<file path="src/rtl/instr_fetch.sv">
// ============================================================================
// instr_fetch -- single-issue instruction fetch stage with IF/ID register
// ----------------------------------------------------------------------------
// Purpose
//   Holds the program counter, presents it to a combinational instruction
//   memory and captures the returned word into the IF/ID pipeline register.
//   Each cycle in RUN it either redirects (branch_taken), stalls (freeze) or
//   advances (PC += 4 and the fetched word moves into IF/ID). Redirects
//   always win over stalls, so a stalled pipe can still be flushed.
//
// Parameters
//   RESET_PC      byte address loaded into the PC on reset (bits [1:0] zero)
//
// Ports
//   clk           in   1   single clock, rising edge
//   rst_n         in   1   asynchronous active-low reset
//   freeze        in   1   hazard stall: hold PC, IF/ID and fetch_count
//   branch_taken  in   1   redirect request from a later stage
//   branch_addr   in  32   redirect target (byte address, low bits dropped)
//   imem_addr     out 32   instruction memory address, always the PC
//   imem_data     in  32   instruction word for imem_addr, same cycle
//   pc_out        out 32   IF/ID: address of fetched word + 4
//   instr_out     out 32   IF/ID: fetched instruction word
//   valid_out     out  1   IF/ID holds a real instruction
//   fetch_count   out 32   instructions accepted into IF/ID since reset
//
// Configuration
//   IF_HALT_DETECT_EN  when defined, fetching the self-loop word JMP -1
//                      (opcode 6'b101010, offset all ones) still delivers it
//                      into IF/ID and then parks the stage in HALT until a
//                      branch or reset. When undefined HALT is unreachable
//                      and JMP -1 is an ordinary instruction.
// ============================================================================
module instr_fetch #(
    parameter logic [31:0] RESET_PC = 32'h0000_0000
) (
    input  logic        clk,
    input  logic        rst_n,
    input  logic        freeze,
    input  logic        branch_taken,
    input  logic [31:0] branch_addr,
    output logic [31:0] imem_addr,
    input  logic [31:0] imem_data,
    output logic [31:0] pc_out,
    output logic [31:0] instr_out,
    output logic        valid_out,
    output logic [31:0] fetch_count
);

    // ------------------------------------------------------------------
    // State encoding
    // ------------------------------------------------------------------
    localparam logic [1:0] ST_IDLE = 2'd0;
    localparam logic [1:0] ST_RUN  = 2'd1;
    localparam logic [1:0] ST_HALT = 2'd2;

    localparam logic [31:0] NOP_WORD = 32'h0000_0000;

    // ------------------------------------------------------------------
    // Registers
    // ------------------------------------------------------------------
    logic [1:0]  r_state;
    logic [31:0] r_pc;
    logic [31:0] r_pc_out;
    logic [31:0] r_instr;
    logic        r_valid;
    logic [31:0] r_count;

    // ------------------------------------------------------------------
    // Next-state wires
    // ------------------------------------------------------------------
    logic [1:0]  w_state_nxt;
    logic [31:0] w_pc_nxt;
    logic [31:0] w_pc_out_nxt;
    logic [31:0] w_instr_nxt;
    logic        w_valid_nxt;
    logic [31:0] w_count_nxt;

    logic [31:0] w_pc_plus4;
    logic [31:0] w_branch_tgt;
    logic        w_is_halt;

    // PC + 4 wraps naturally at 2^32.
    assign w_pc_plus4   = r_pc + 32'd4;

    // Targets are word aligned; the two low address bits are discarded.
    assign w_branch_tgt = branch_addr & 32'hFFFF_FFFC;

`ifdef IF_HALT_DETECT_EN
    // JMP -1: opcode 6'b101010 with an all-ones 26-bit offset jumps to itself.
    assign w_is_halt = (imem_data[31:26] == 6'b101010) && (&imem_data[25:0]);
`else
    assign w_is_halt = 1'b0;
`endif

    // ------------------------------------------------------------------
    // Next-state logic
    // ------------------------------------------------------------------
    always_comb begin
        // NOTE: every next value defaults to "hold" before the case, so no
        // path through the case can leave one unassigned and infer a latch.
        w_state_nxt  = r_state;
        w_pc_nxt     = r_pc;
        w_pc_out_nxt = r_pc_out;
        w_instr_nxt  = r_instr;
        w_valid_nxt  = r_valid;
        w_count_nxt  = r_count;

        case (r_state)
            ST_IDLE: begin
                // One settling cycle after reset: PC parked, IF/ID empty.
                w_state_nxt  = ST_RUN;
                w_pc_nxt     = RESET_PC;
                w_pc_out_nxt = 32'd0;
                w_instr_nxt  = NOP_WORD;
                w_valid_nxt  = 1'b0;
            end

            ST_RUN: begin
                if (branch_taken) begin
                    // Redirect: the word at the old PC is wrong-path, flush it.
                    w_pc_nxt     = w_branch_tgt;
                    w_pc_out_nxt = 32'd0;
                    w_instr_nxt  = NOP_WORD;
                    w_valid_nxt  = 1'b0;
                end else if (!freeze) begin
                    // Advance: the only case where imem_data is captured.
                    w_pc_nxt     = w_pc_plus4;
                    w_pc_out_nxt = w_pc_plus4;
                    w_instr_nxt  = imem_data;
                    w_valid_nxt  = 1'b1;
                    w_count_nxt  = r_count + 32'd1;
                    if (w_is_halt) begin
                        w_state_nxt = ST_HALT;
                    end
                end
                // freeze alone: everything holds via the defaults.
            end

            ST_HALT: begin
                if (branch_taken) begin
                    w_state_nxt  = ST_RUN;
                    w_pc_nxt     = w_branch_tgt;
                end
                // Parked (or just redirected): IF/ID drains to a bubble.
                w_pc_out_nxt = 32'd0;
                w_instr_nxt  = NOP_WORD;
                w_valid_nxt  = 1'b0;
            end

            default: begin
                // Unreachable encoding: recover as if freshly reset.
                w_state_nxt  = ST_IDLE;
                w_pc_nxt     = RESET_PC;
                w_pc_out_nxt = 32'd0;
                w_instr_nxt  = NOP_WORD;
                w_valid_nxt  = 1'b0;
            end
        endcase
    end

    // ------------------------------------------------------------------
    // State registers
    // ------------------------------------------------------------------
    always_ff @(posedge clk or negedge rst_n) begin
        if (!rst_n) begin
            r_state  <= ST_IDLE;
            r_pc     <= RESET_PC;
            r_pc_out <= 32'd0;
            r_instr  <= NOP_WORD;
            r_valid  <= 1'b0;
            r_count  <= 32'd0;
        end else begin
            // NOTE: non-blocking assignments so every register samples the
            // pre-edge values regardless of statement order.
            r_state  <= w_state_nxt;
            r_pc     <= w_pc_nxt;
            r_pc_out <= w_pc_out_nxt;
            r_instr  <= w_instr_nxt;
            r_valid  <= w_valid_nxt;
            r_count  <= w_count_nxt;
        end
    end

    // ------------------------------------------------------------------
    // Outputs
    // ------------------------------------------------------------------
    assign imem_addr   = r_pc;
    assign pc_out      = r_pc_out;
    assign instr_out   = r_instr;
    assign valid_out   = r_valid;
    assign fetch_count = r_count;

endmodule
</file>
<file path="config.mk">
export PLATFORM = ihp-sg13g2
export DESIGN_NAME = instr_fetch
export DESIGN_NICKNAME = d
export VERILOG_FILES = /design/src/rtl/instr_fetch.sv
export SDC_FILE = /design/constraint.sdc
export NUM_CORES = 1
export LEC_CHECK = 0
export BUFFER_PORTS_ARGS = -buffer_cell sg13g2_buf_4
export CAP_MARGIN = 15
export CORE_MARGIN = 30
export CORE_UTILIZATION = 49
export CTS_BUF_LIST = sg13g2_buf_2
export DETAILED_ROUTE_END_ITERATION = 16
export GPL_ROUTABILITY_DRIVEN = 1
export PLACE_DENSITY = 0.8
export SLEW_MARGIN = 20
export SYNTH_ARGS = -nofsm -noshare
export SYNTH_HDL_FRONTEND = slang
export SYNTH_SLANG_ARGS = --single-unit
export TNS_END_PERCENT = 1
</file>
<file path="constraint.sdc">
create_clock -name clk -period 1.5 [get_ports clk]
set_input_delay 0.375 -clock clk [delete_from_list [all_inputs] [get_ports clk]]
set_output_delay 0.375 -clock clk [all_outputs]
set_load 0.02 [all_outputs]
</file>
# Yosys cells after proc, flatten, opt, wreduce, memory -nomap -nowiden
# Cells that the tools add are included.
# classes
n_addsub,2
multipliers,0
n_div,0
order_cmp,0
eq_ne,4
n_shift,0
n_mux,14
bitwise_logic,3
reduce_logical,4
# op_table
operator,n
$mux 32,8
$pmux 32 s2,1
$add 32x1->32 const B,1
$add 32x3->32 const B,1
$pmux 2 s3,1
$reduce_and 2->1,2
$mux 1,3
$ne 3x3->1 const B,1
$not 1->1,3
$reduce_and 3->1,1
$eq 2x1->1 const B,1
$eq 2x2->1 const B,1
$logic_not 2->1,1
$mux 2,1
$ne 2x2->1 const B,1
# word_totals
register_bits,131
latch_bits,0
ram_bits,0
rom_bits,0
output_inout_bits,129
wordCells,33
n_memories,0

# Longest topological paths before layout
# Gate-level depths: netlist of run 1.
# depth
depth_word,4
mapped_depth,8

# Worst setup path before layout of run 1
# No wires, ideal clock.
# synth_timing
path_kind,input to register
start,input branch_taken
end,"register r_count[28], in the netlist fetch_count[28]"
setup_ps,125
arrival_time_ps,1242
required_time_ps,1375
setup_slack_ps,133
path_stages,7
n_path_buf,2
cell_sequence,buf_4 -> nor2_2 -> and4_1 -> nand4_1 -> buf_4 -> nor3_2 -> xor2_1
# synth_via
elab_chain_cells,2
# synth_rtl
element,line,source
start: declaration,40,"input logic branch_taken,"
$not 1->1 (no line),-,
$reduce_and 3->1 (no line),-,
end signal: assignment,181,r_count <= w_count_nxt;
end: declaration,67,logic [31:0] r_count;
# No other way between the ends.
# A chain may end at the register's enable or synchronous reset.

# Final worst setup path of run 1
# layout_timing
start,"register r_pc[7], in the netlist imem_addr[7]"
end,"register r_pc[24], in the netlist imem_addr[24]"
# layout_via
elab_chain_cells,4
# layout_rtl
element,line,source
start: declaration,63,logic [31:0] r_pc;
start signal: assignment,177,r_pc <= w_pc_nxt;
$add 32x3->32,84,assign w_pc_plus4 = r_pc + 32'd4;
$mux 32,126,end else if (!freeze) begin
$mux 32,120,if (branch_taken) begin
$pmux 32 s2,109,case (r_state)
# No other way between the ends. The select of a mux whose other input is x is not followed.

==> results by group, run 1 <==
Run status
  • Outcome: finished, violations left
  • Failing checks: fanout limit

Drt
  • Routed via count: 5801
  • ANT nets after route: 0
  • DR vias/cell: 5.980
  • Initial drt markers: 345
  • Wirelength per Cell: 30.59 um
  • DRT Wirelength: 29.67 mm
  • TritonRoute pass-1 iters: 5
  • DRC Markers: 0

Place
  • DP HPWL: 24.23 mm
  • PortBufs: 190
  • DP Cell Count: 914
  • Final RePlAce weighted congestion: 0.5971

Clock tree
  • # H-tree levels: 5
  • CTS sink count: 126
  • Hold buffers post-CTS: 0
  • Clk Latency, worst-skew pair: 0.44 ns
  • Root Driver: buf_2
  • Clock-pin slew on the worst setup and hold paths: 0.06 ns
  • Max Root-Sink Buffers: 3
  • CTS tree: built
  • TritonCTS buffer count: 49

Critical path
  • Crit path from: imem_addr[7]
  • CP Launch Type: register
  • CP Depth: 8
  • Worst path most repeated cell: buf_2
  • Crit path arrival time: 1.75 ns
  • CP Class: register to register
  • Slowest cell delay on critical path: 0.26 ns
  • Buf+Inv Stages, Crit Path: 3
  • CP top delay family: simple AND/OR/NAND/NOR gates
  • CP Cell Sequence: nand4_1, buf_2, nor4_2, buf_2, buf_1, nand3_1, xor2_1, a21oi_1
  • CP max-delay cell: dfrbpq_1
  • CP endpoint: imem_addr[24]
  • Reg2reg end: imem_addr[24]
  • Critical R2R Launch: imem_addr[7]
  • Setup slack, reg-to-reg: 0.05 ns
  • R2r worst-path depth: 8
  • Worst path required time: 1.80 ns
  • Worst-path fanout max: 6
  • CP Capture Type: register

Timing
  • Rel. slew slack: 88.78%
  • Actual slew at the worst max-slew pin: 0.2813 ns
  • Final Setup Violations: 0
  • Fmax: 690.6 MHz
  • Setup Skew: 0.02401 ns
  • Final hold vios: 0
  • Max-fanout violation count: 1
  • Final-report max-slew violation count: 0
  • Final Cycle Share: 96.53%
  • Minimum clock period: 1.448 ns

Synth
  • Post-synth cell types: 33
  • Post-Syn Instances: 667
  • YS warnings: 1
  • Syn avg cell area: 17.25 um2
  • Post-synth design cell area: 11510 um2
  • Register area share after synthesis: 53.65%
  • FF+latch count, synth: 126

Die
  • Die width: 213.2 um
  • Die Height: 213.2 um
  • # Taps: 0
  • DIE AREA: 45470 um2
  • Initial Util: 49.85%
  • Core Box Area: 23080 um2
  • I/O Pins: 197
  • Site Rows: 40

Job
  • MaxCap Viol Count: 0

Power and ir drop
  • Maximum resistive drop on vdd: 0.009658 V
  • Leakage: 602.2 nW
  • PwrDens: 469.0 nW/um2
  • Power after layout: 0.007093 W

Layout
  • Fill count: 1138
  • Final nets: 1038
  • Layout Cells excl Fill: 970
  • Area grow syn2layout: 31.45%
  • Share of cells above drive strength 1: 28.25%
  • Antenna cells: 0

Global routing
  • Largest net degree at the start of global routing: 17
  • First-pass GRT wire length: 43.58 mm
  • Vias in the first global route: 5919
  • Total global-route track usage: 8.494%
  • GRT Residual Overflow: 0
  • Initial antenna violation count: 0

Min path
  • Min-delay worst type: primary input to register
  • Min-Delay Path Depth: 3
-- cell type report --
class / instances / area [um2] / area share (%)
repair buffers: 308 / 3700 / 24.46
flip-flops and latches: 126 / 6174 / 40.83
multi-input cells: 467 / 4687 / 30.99
tie cells: 5 / 36.29 / 0.2400
clock inverters: 2 / 10.89 / 0.07199
clock buffers: 49 / 444.5 / 2.939
inverters: 13 / 70.76 / 0.4679
-- worst min path at each step --
stage	from	end	slack, ns
after floorplan	fetch_count[31]	fetch_count[31]	0.32
after global placement	fetch_count[31]	fetch_count[31]	0.27
after detailed placement	fetch_count[31]	fetch_count[31]	0.27
after CTS	branch_addr[7]	imem_addr[7]	0.1
after global routing	branch_addr[7]	imem_addr[7]	0.05
final	branch_addr[7]	imem_addr[7]	0.11
-- repair_timing --
action | in CTS | in global routing
setup buffers | 0 | 5
gates resized for setup | 0 | 1
endpoints found under the setup margin | 2 | 17
pin swaps | 1 | 5
-- registers in the layout, indices dropped and copies added (netlist names) --
register     flops
imem_addr       30
valid_out        1
pc_out          30
fetch_count     32
instr_out       32
r_state          1
-- placed cells by master (no fill, tap or decap), drive strengths merged --
master and n:
nor3 19, and2 20, nand3b 1, a22oi 1, a221oi 4, nor2 29, nand2b 3, a21oi 80
tiehi 1, tielo 4, nor4 9, xnor2 35, nand3 30, nand4 19, or2 3, nand2 98
buf 357, a21o 1, o21ai 55, or3 2, nor2b 2, and3 5, xor2 45, or4 1
dfrbpq 126, and4 5, inv 15
-- cell families (layout without fill, tap and decap cells) --
kind of cell	count (synthesis)	count (layout)	share of synthesized area, %
AO/OA/AOI/OAI	141	141	11.35
XOR/XNOR	80	80	10.09
buffers and inverters	72	372	5.488
flip-flops	126	126	53.65
other	2	5	0.1262
AND/OR/NAND/NOR	246	246	19.29
-- Yosys cell counts --
library cell  number  area share [%]
a221oi_1           4            0.50
nor4_2             6             1.1
a22oi_1            1           0.094
o21ai_1           55             4.3
buf_8              4            0.82
buf_4              7            0.88
nand2_1           98             6.2
or3_1              2            0.22
nand2b_1           3            0.24
and4_1             5            0.63
a21o_1             1            0.11
and3_1             5            0.55
nand3b_1           1            0.11
and2_1            20             1.6
xor2_1            45             5.7
or4_1              1            0.13
nand3_1           30             2.4
nand4_1           19             1.8
or2_1              3            0.24
nor3_1            14             1.1
a21oi_1           80             6.3
xnor2_1           35             4.4
nor2_2             1           0.095
nor2_1            28             1.8
buf_1             39             2.5
dfrbpq_1         126              54
nor3_2             5            0.71
tielo              1           0.063
tiehi              1           0.063
buf_2              9            0.71
nor2b_1            2            0.16
nor4_1             3            0.28
inv_1             13            0.62
-- worst reg2reg max path, stage delays in order (launching register included) --
cell	delay, ns
dfrbpq_1	0.26
nand4_1	0.15
buf_2	0.12
nor4_2	0.14
buf_2	0.14
buf_1	0.12
nand3_1	0.16
xor2_1	0.14
a21oi_1	0.08
-- layer usage --
metal | vias to the layer above | wire length [um] | GRT usage (%)
Metal5 | - | 14 | 0
Metal4 | 7 | 768 | 0
Metal3 | 145 | 14270 | 14.57
Metal2 | 2693 | 14620 | 19.92
Metal1 | 2956 | - | -
-- metrics by stage --
step / setup slack, ns / hold slack [ns] / cell area, um2 / setup TNS [ns] / util [%]
5_1_grt: -0.06145 / 0.05244 / 15120 / -0.2041 / 65.53
6_report: 0.05204 / 0.1053 / 15120 / 0 / 65.53
3_3_place_gp: 0.05581 / 0.2709 / 14620 / 0 / 63.36
3_5_place_dp: 0.01765 / 0.2746 / 14620 / 0 / 63.36
2_1_floorplan: 0.1325 / 0.3159 / 11530 / 0 / -
4_1_cts: 0.03989 / 0.09525 / 15080 / 0 / 65.34
-- report_power, final --
group / switching [W] / internal, W
sequential: 0.0000929 / 0.00469
combinational: 0.000425 / 0.000372
clock: 0.000864 / 0.000644
Note: power is estimated with default switching activity, not from simulation.
==> run 2, diff against run 1 <==
--- a/config.mk
+++ b/config.mk
@@ -7,7 +7,7 @@
 export LEC_CHECK = 0
 export BUFFER_PORTS_ARGS = -buffer_cell sg13g2_buf_4
 export CAP_MARGIN = 15
-export CORE_MARGIN = 30
+export CORE_MARGIN = 35
 export CORE_UTILIZATION = 49
 export CTS_BUF_LIST = sg13g2_buf_2
 export DETAILED_ROUTE_END_ITERATION = 16
==> constraint.sdc (replaced) <==
create_clock -name clk -period 1.69 [get_ports clk]
set_input_delay 0.4225 -clock clk [delete_from_list [all_inputs] [get_ports clk]]
set_output_delay 0.4225 -clock clk [all_outputs]
set_load 0.02 [all_outputs]
==> run 2 against run 1 <==
  * The flow still finishes with violations (fanout limit)
  * First-iteration DRC count shrank 13%
  * Core utilization grew 0.15 points
  * Via count shrank 2.0%
  * Clock skew shrank 0.0019 ns
  * Highest routed layer unchanged
==> results by group, run 2 (synthesis results as in run 1) <==
Clock tree
  • # H-tree levels: 5
  • Cells resized by post-CTS repair: 0
  • Clock-pin slew on the worst setup and hold paths: 0.06 ns
  • Clk Latency, worst-skew pair: 0.43 ns
  • Max Root-Sink Buffers: 3
  • CTS sink count: 126
  • Root Driver: buf_2
  • TritonCTS buffer count: 49
  • Hold buffers post-CTS: 0
  • Post-CTS Setup Repair Bufs: 0
  • CTS tree: built

Power and ir drop
  • Clock power share: 21.2%
  • PwrDens: 422.5 nW/um2
  • Int Pwr: 0.005054 W
  • Maximum resistive drop on vdd: 0.01135 V
  • Sw Share: 19.30%
  • Logic gate share of total power: 10.7%
  • Seq pwr share: 68.1%
  • Leakage: 591.9 nW
  • Net Sw Power: 0.001209 W

Die
  • Die width: 223.2 um
  • Initial Util: 50.97%
  • I/O Pins: 197
  • DIE AREA: 49830 um2
  • Die Height: 223.2 um
  • Core Box Area: 22570 um2
  • Site Rows: 39
  • # Taps: 0

Critical path
  • Crit path arrival time: 1.88 ns
  • Slowest cell delay on critical path: 0.40 ns
  • Worst-path fanout max: 8
  • CP Capture Type: register
  • CP Launch Type: register
  • CP top delay family: simple AND/OR/NAND/NOR gates
  • CP Cell Sequence: nand4_1, nor4_2, buf_2, nand4_1, xor2_1, a21oi_1
  • Worst path required time: 1.99 ns
  • Worst path most repeated cell: nand4_1
  • Buf+Inv Stages, Crit Path: 1
  • CP max-delay cell: nor4_2
  • CP Class: register to register

Drt
  • DRC Markers: 0
  • Wirelength per Cell: 32.01 um
  • Initial drt markers: 300
  • TritonRoute pass-1 iters: 4
  • ANT nets after route: 0
  • DR vias/cell: 6.056
  • Routed via count: 5687
  • DRT Wirelength: 30.06 mm

Timing
  • RSZ-0062 raised after global routing: no
  • Max-fanout violation count: 1
  • Minimum clock period: 1.577 ns
  • Final Cycle Share: 93.29%
  • Setup Skew: 0.02209 ns
  • Final-report max-slew violation count: 0
  • Actual slew at the worst max-slew pin: 0.3997 ns
  • TNS Setup: 0 ns
  • Final Setup Violations: 0
  • Fmax: 634.3 MHz
  • Final hold vios: 0
  • Rel. slew slack: 84.06%
  • Final hold slack: 0.1570 ns

Run status
  • Outcome: finished, violations left
  • Failing checks: fanout limit

Layout
  • Share of cells above drive strength 1: 27.58%
  • Final nets: 1007
  • Area grow syn2layout: 28.86%
  • Antenna cells: 0
  • Layout Cells excl Fill: 939
  • Fill count: 1076
  • Leading cell types in the layout, fill and taps excluded: buf_4, dfrbpq_1, nand2_1
  • Most common cell after layout, fill and taps aside: buf_4
  • Finished Core Util: 65.68%
  • Cell area after layout: 14830 um2

Place
  • Final RePlAce weighted congestion: 0.6061
  • DP Cell Count: 888
  • PortBufs: 190
  • DP HPWL: 24.42 mm
  • Post-DP Area: 14370 um2

Global routing
  • GRT Residual Overflow: 0
  • Initial antenna violation count: 0
  • First-pass GRT wire length: 44.04 mm
  • Largest net degree at the start of global routing: 17
  • Vias in the first global route: 5786
  • Total global-route track usage: 7.781%

Job
  • MaxCap Viol Count: 0

Min path
  • Min-delay worst type: primary input to register
## run 2: changes by cell type in the layout (fill, tap and decap cells not counted)
| cell | delta |
|---|---|
| buf_2 | -9 |
| buf_4 | -3 |
| dfrbpq_1 | +1 |
| dfrbpq_2 | -1 |
| buf_1 | -17 |
| buf_8 | -2 |
## run 2: through the flow
| stage | power, W | setup WS (ns) |
|---|---|---|
| after CTS | 0.006287 | 0.1387 |
| final | 0.006264 | 0.1134 |
| after floorplan | 0.004601 | 0.2750 |
| after global routing | 0.006487 | 0.002404 |
| after detailed placement | 0.004999 | 0.06043 |
| after global placement | 0.004980 | 0.1012 |
## run 2: worst paths after layout
kind	startpoint	endpoint	slack (ns)	depth (start not counted)
max	imem_addr[9]	imem_addr[25]	0.11	6
min	imem_data[12]	instr_out[12]	0.16	3
max reg2reg	imem_addr[9]	imem_addr[25]	0.11	6
min reg2reg	fetch_count[31]	fetch_count[31]	0.29	1
max in group asynchronous	rst_n	imem_addr[29]	0.93	3
min in group asynchronous	rst_n	imem_addr[13]	0.23	1
## run 2: power groups by stage
stage	Sequential (W)	Combinational [W]	Clock, W
finish	0.00427	0.000672	0.00133
CTS	0.00427	0.000680	0.00134
global placement	0.00432	0.000665	0
floorplan	0.00437	0.000231	0
detailed placement	0.00432	0.000677	0
global route	0.00427	0.000729	0.00149
## run 2: per-layer routing
layer	routed length (um)	global-route usage (%)	vias up
Metal4	725	0	2
Metal3	14160	13.24	127
Metal5	51	0	-
Metal1	-	-	2891
Metal2	15120	18.37	2667
## run 2: worst register-to-register path, delay by kind of cell (launching register included)
kind                   cells  stage delay, ns
XOR/XNOR                   1            0.13
AND/OR/NAND/NOR            3            0.74
flip-flops                 1            0.27
AO/OA/AOI/OAI              1            0.08
buffers and inverters      1            0.22
## run 2: area by class of cell
type / instances / area [um2] / share of cell area, %
clock buffers: 49 / 444.5 / 2.998
repair buffers: 277 / 3404 / 22.96
tie cells: 5 / 36.29 / 0.2448
inverters: 13 / 70.76 / 0.4773
multi-input cells: 467 / 4687 / 31.61
clock inverters: 2 / 10.89 / 0.07343
flip-flops and latches: 126 / 6173 / 41.63
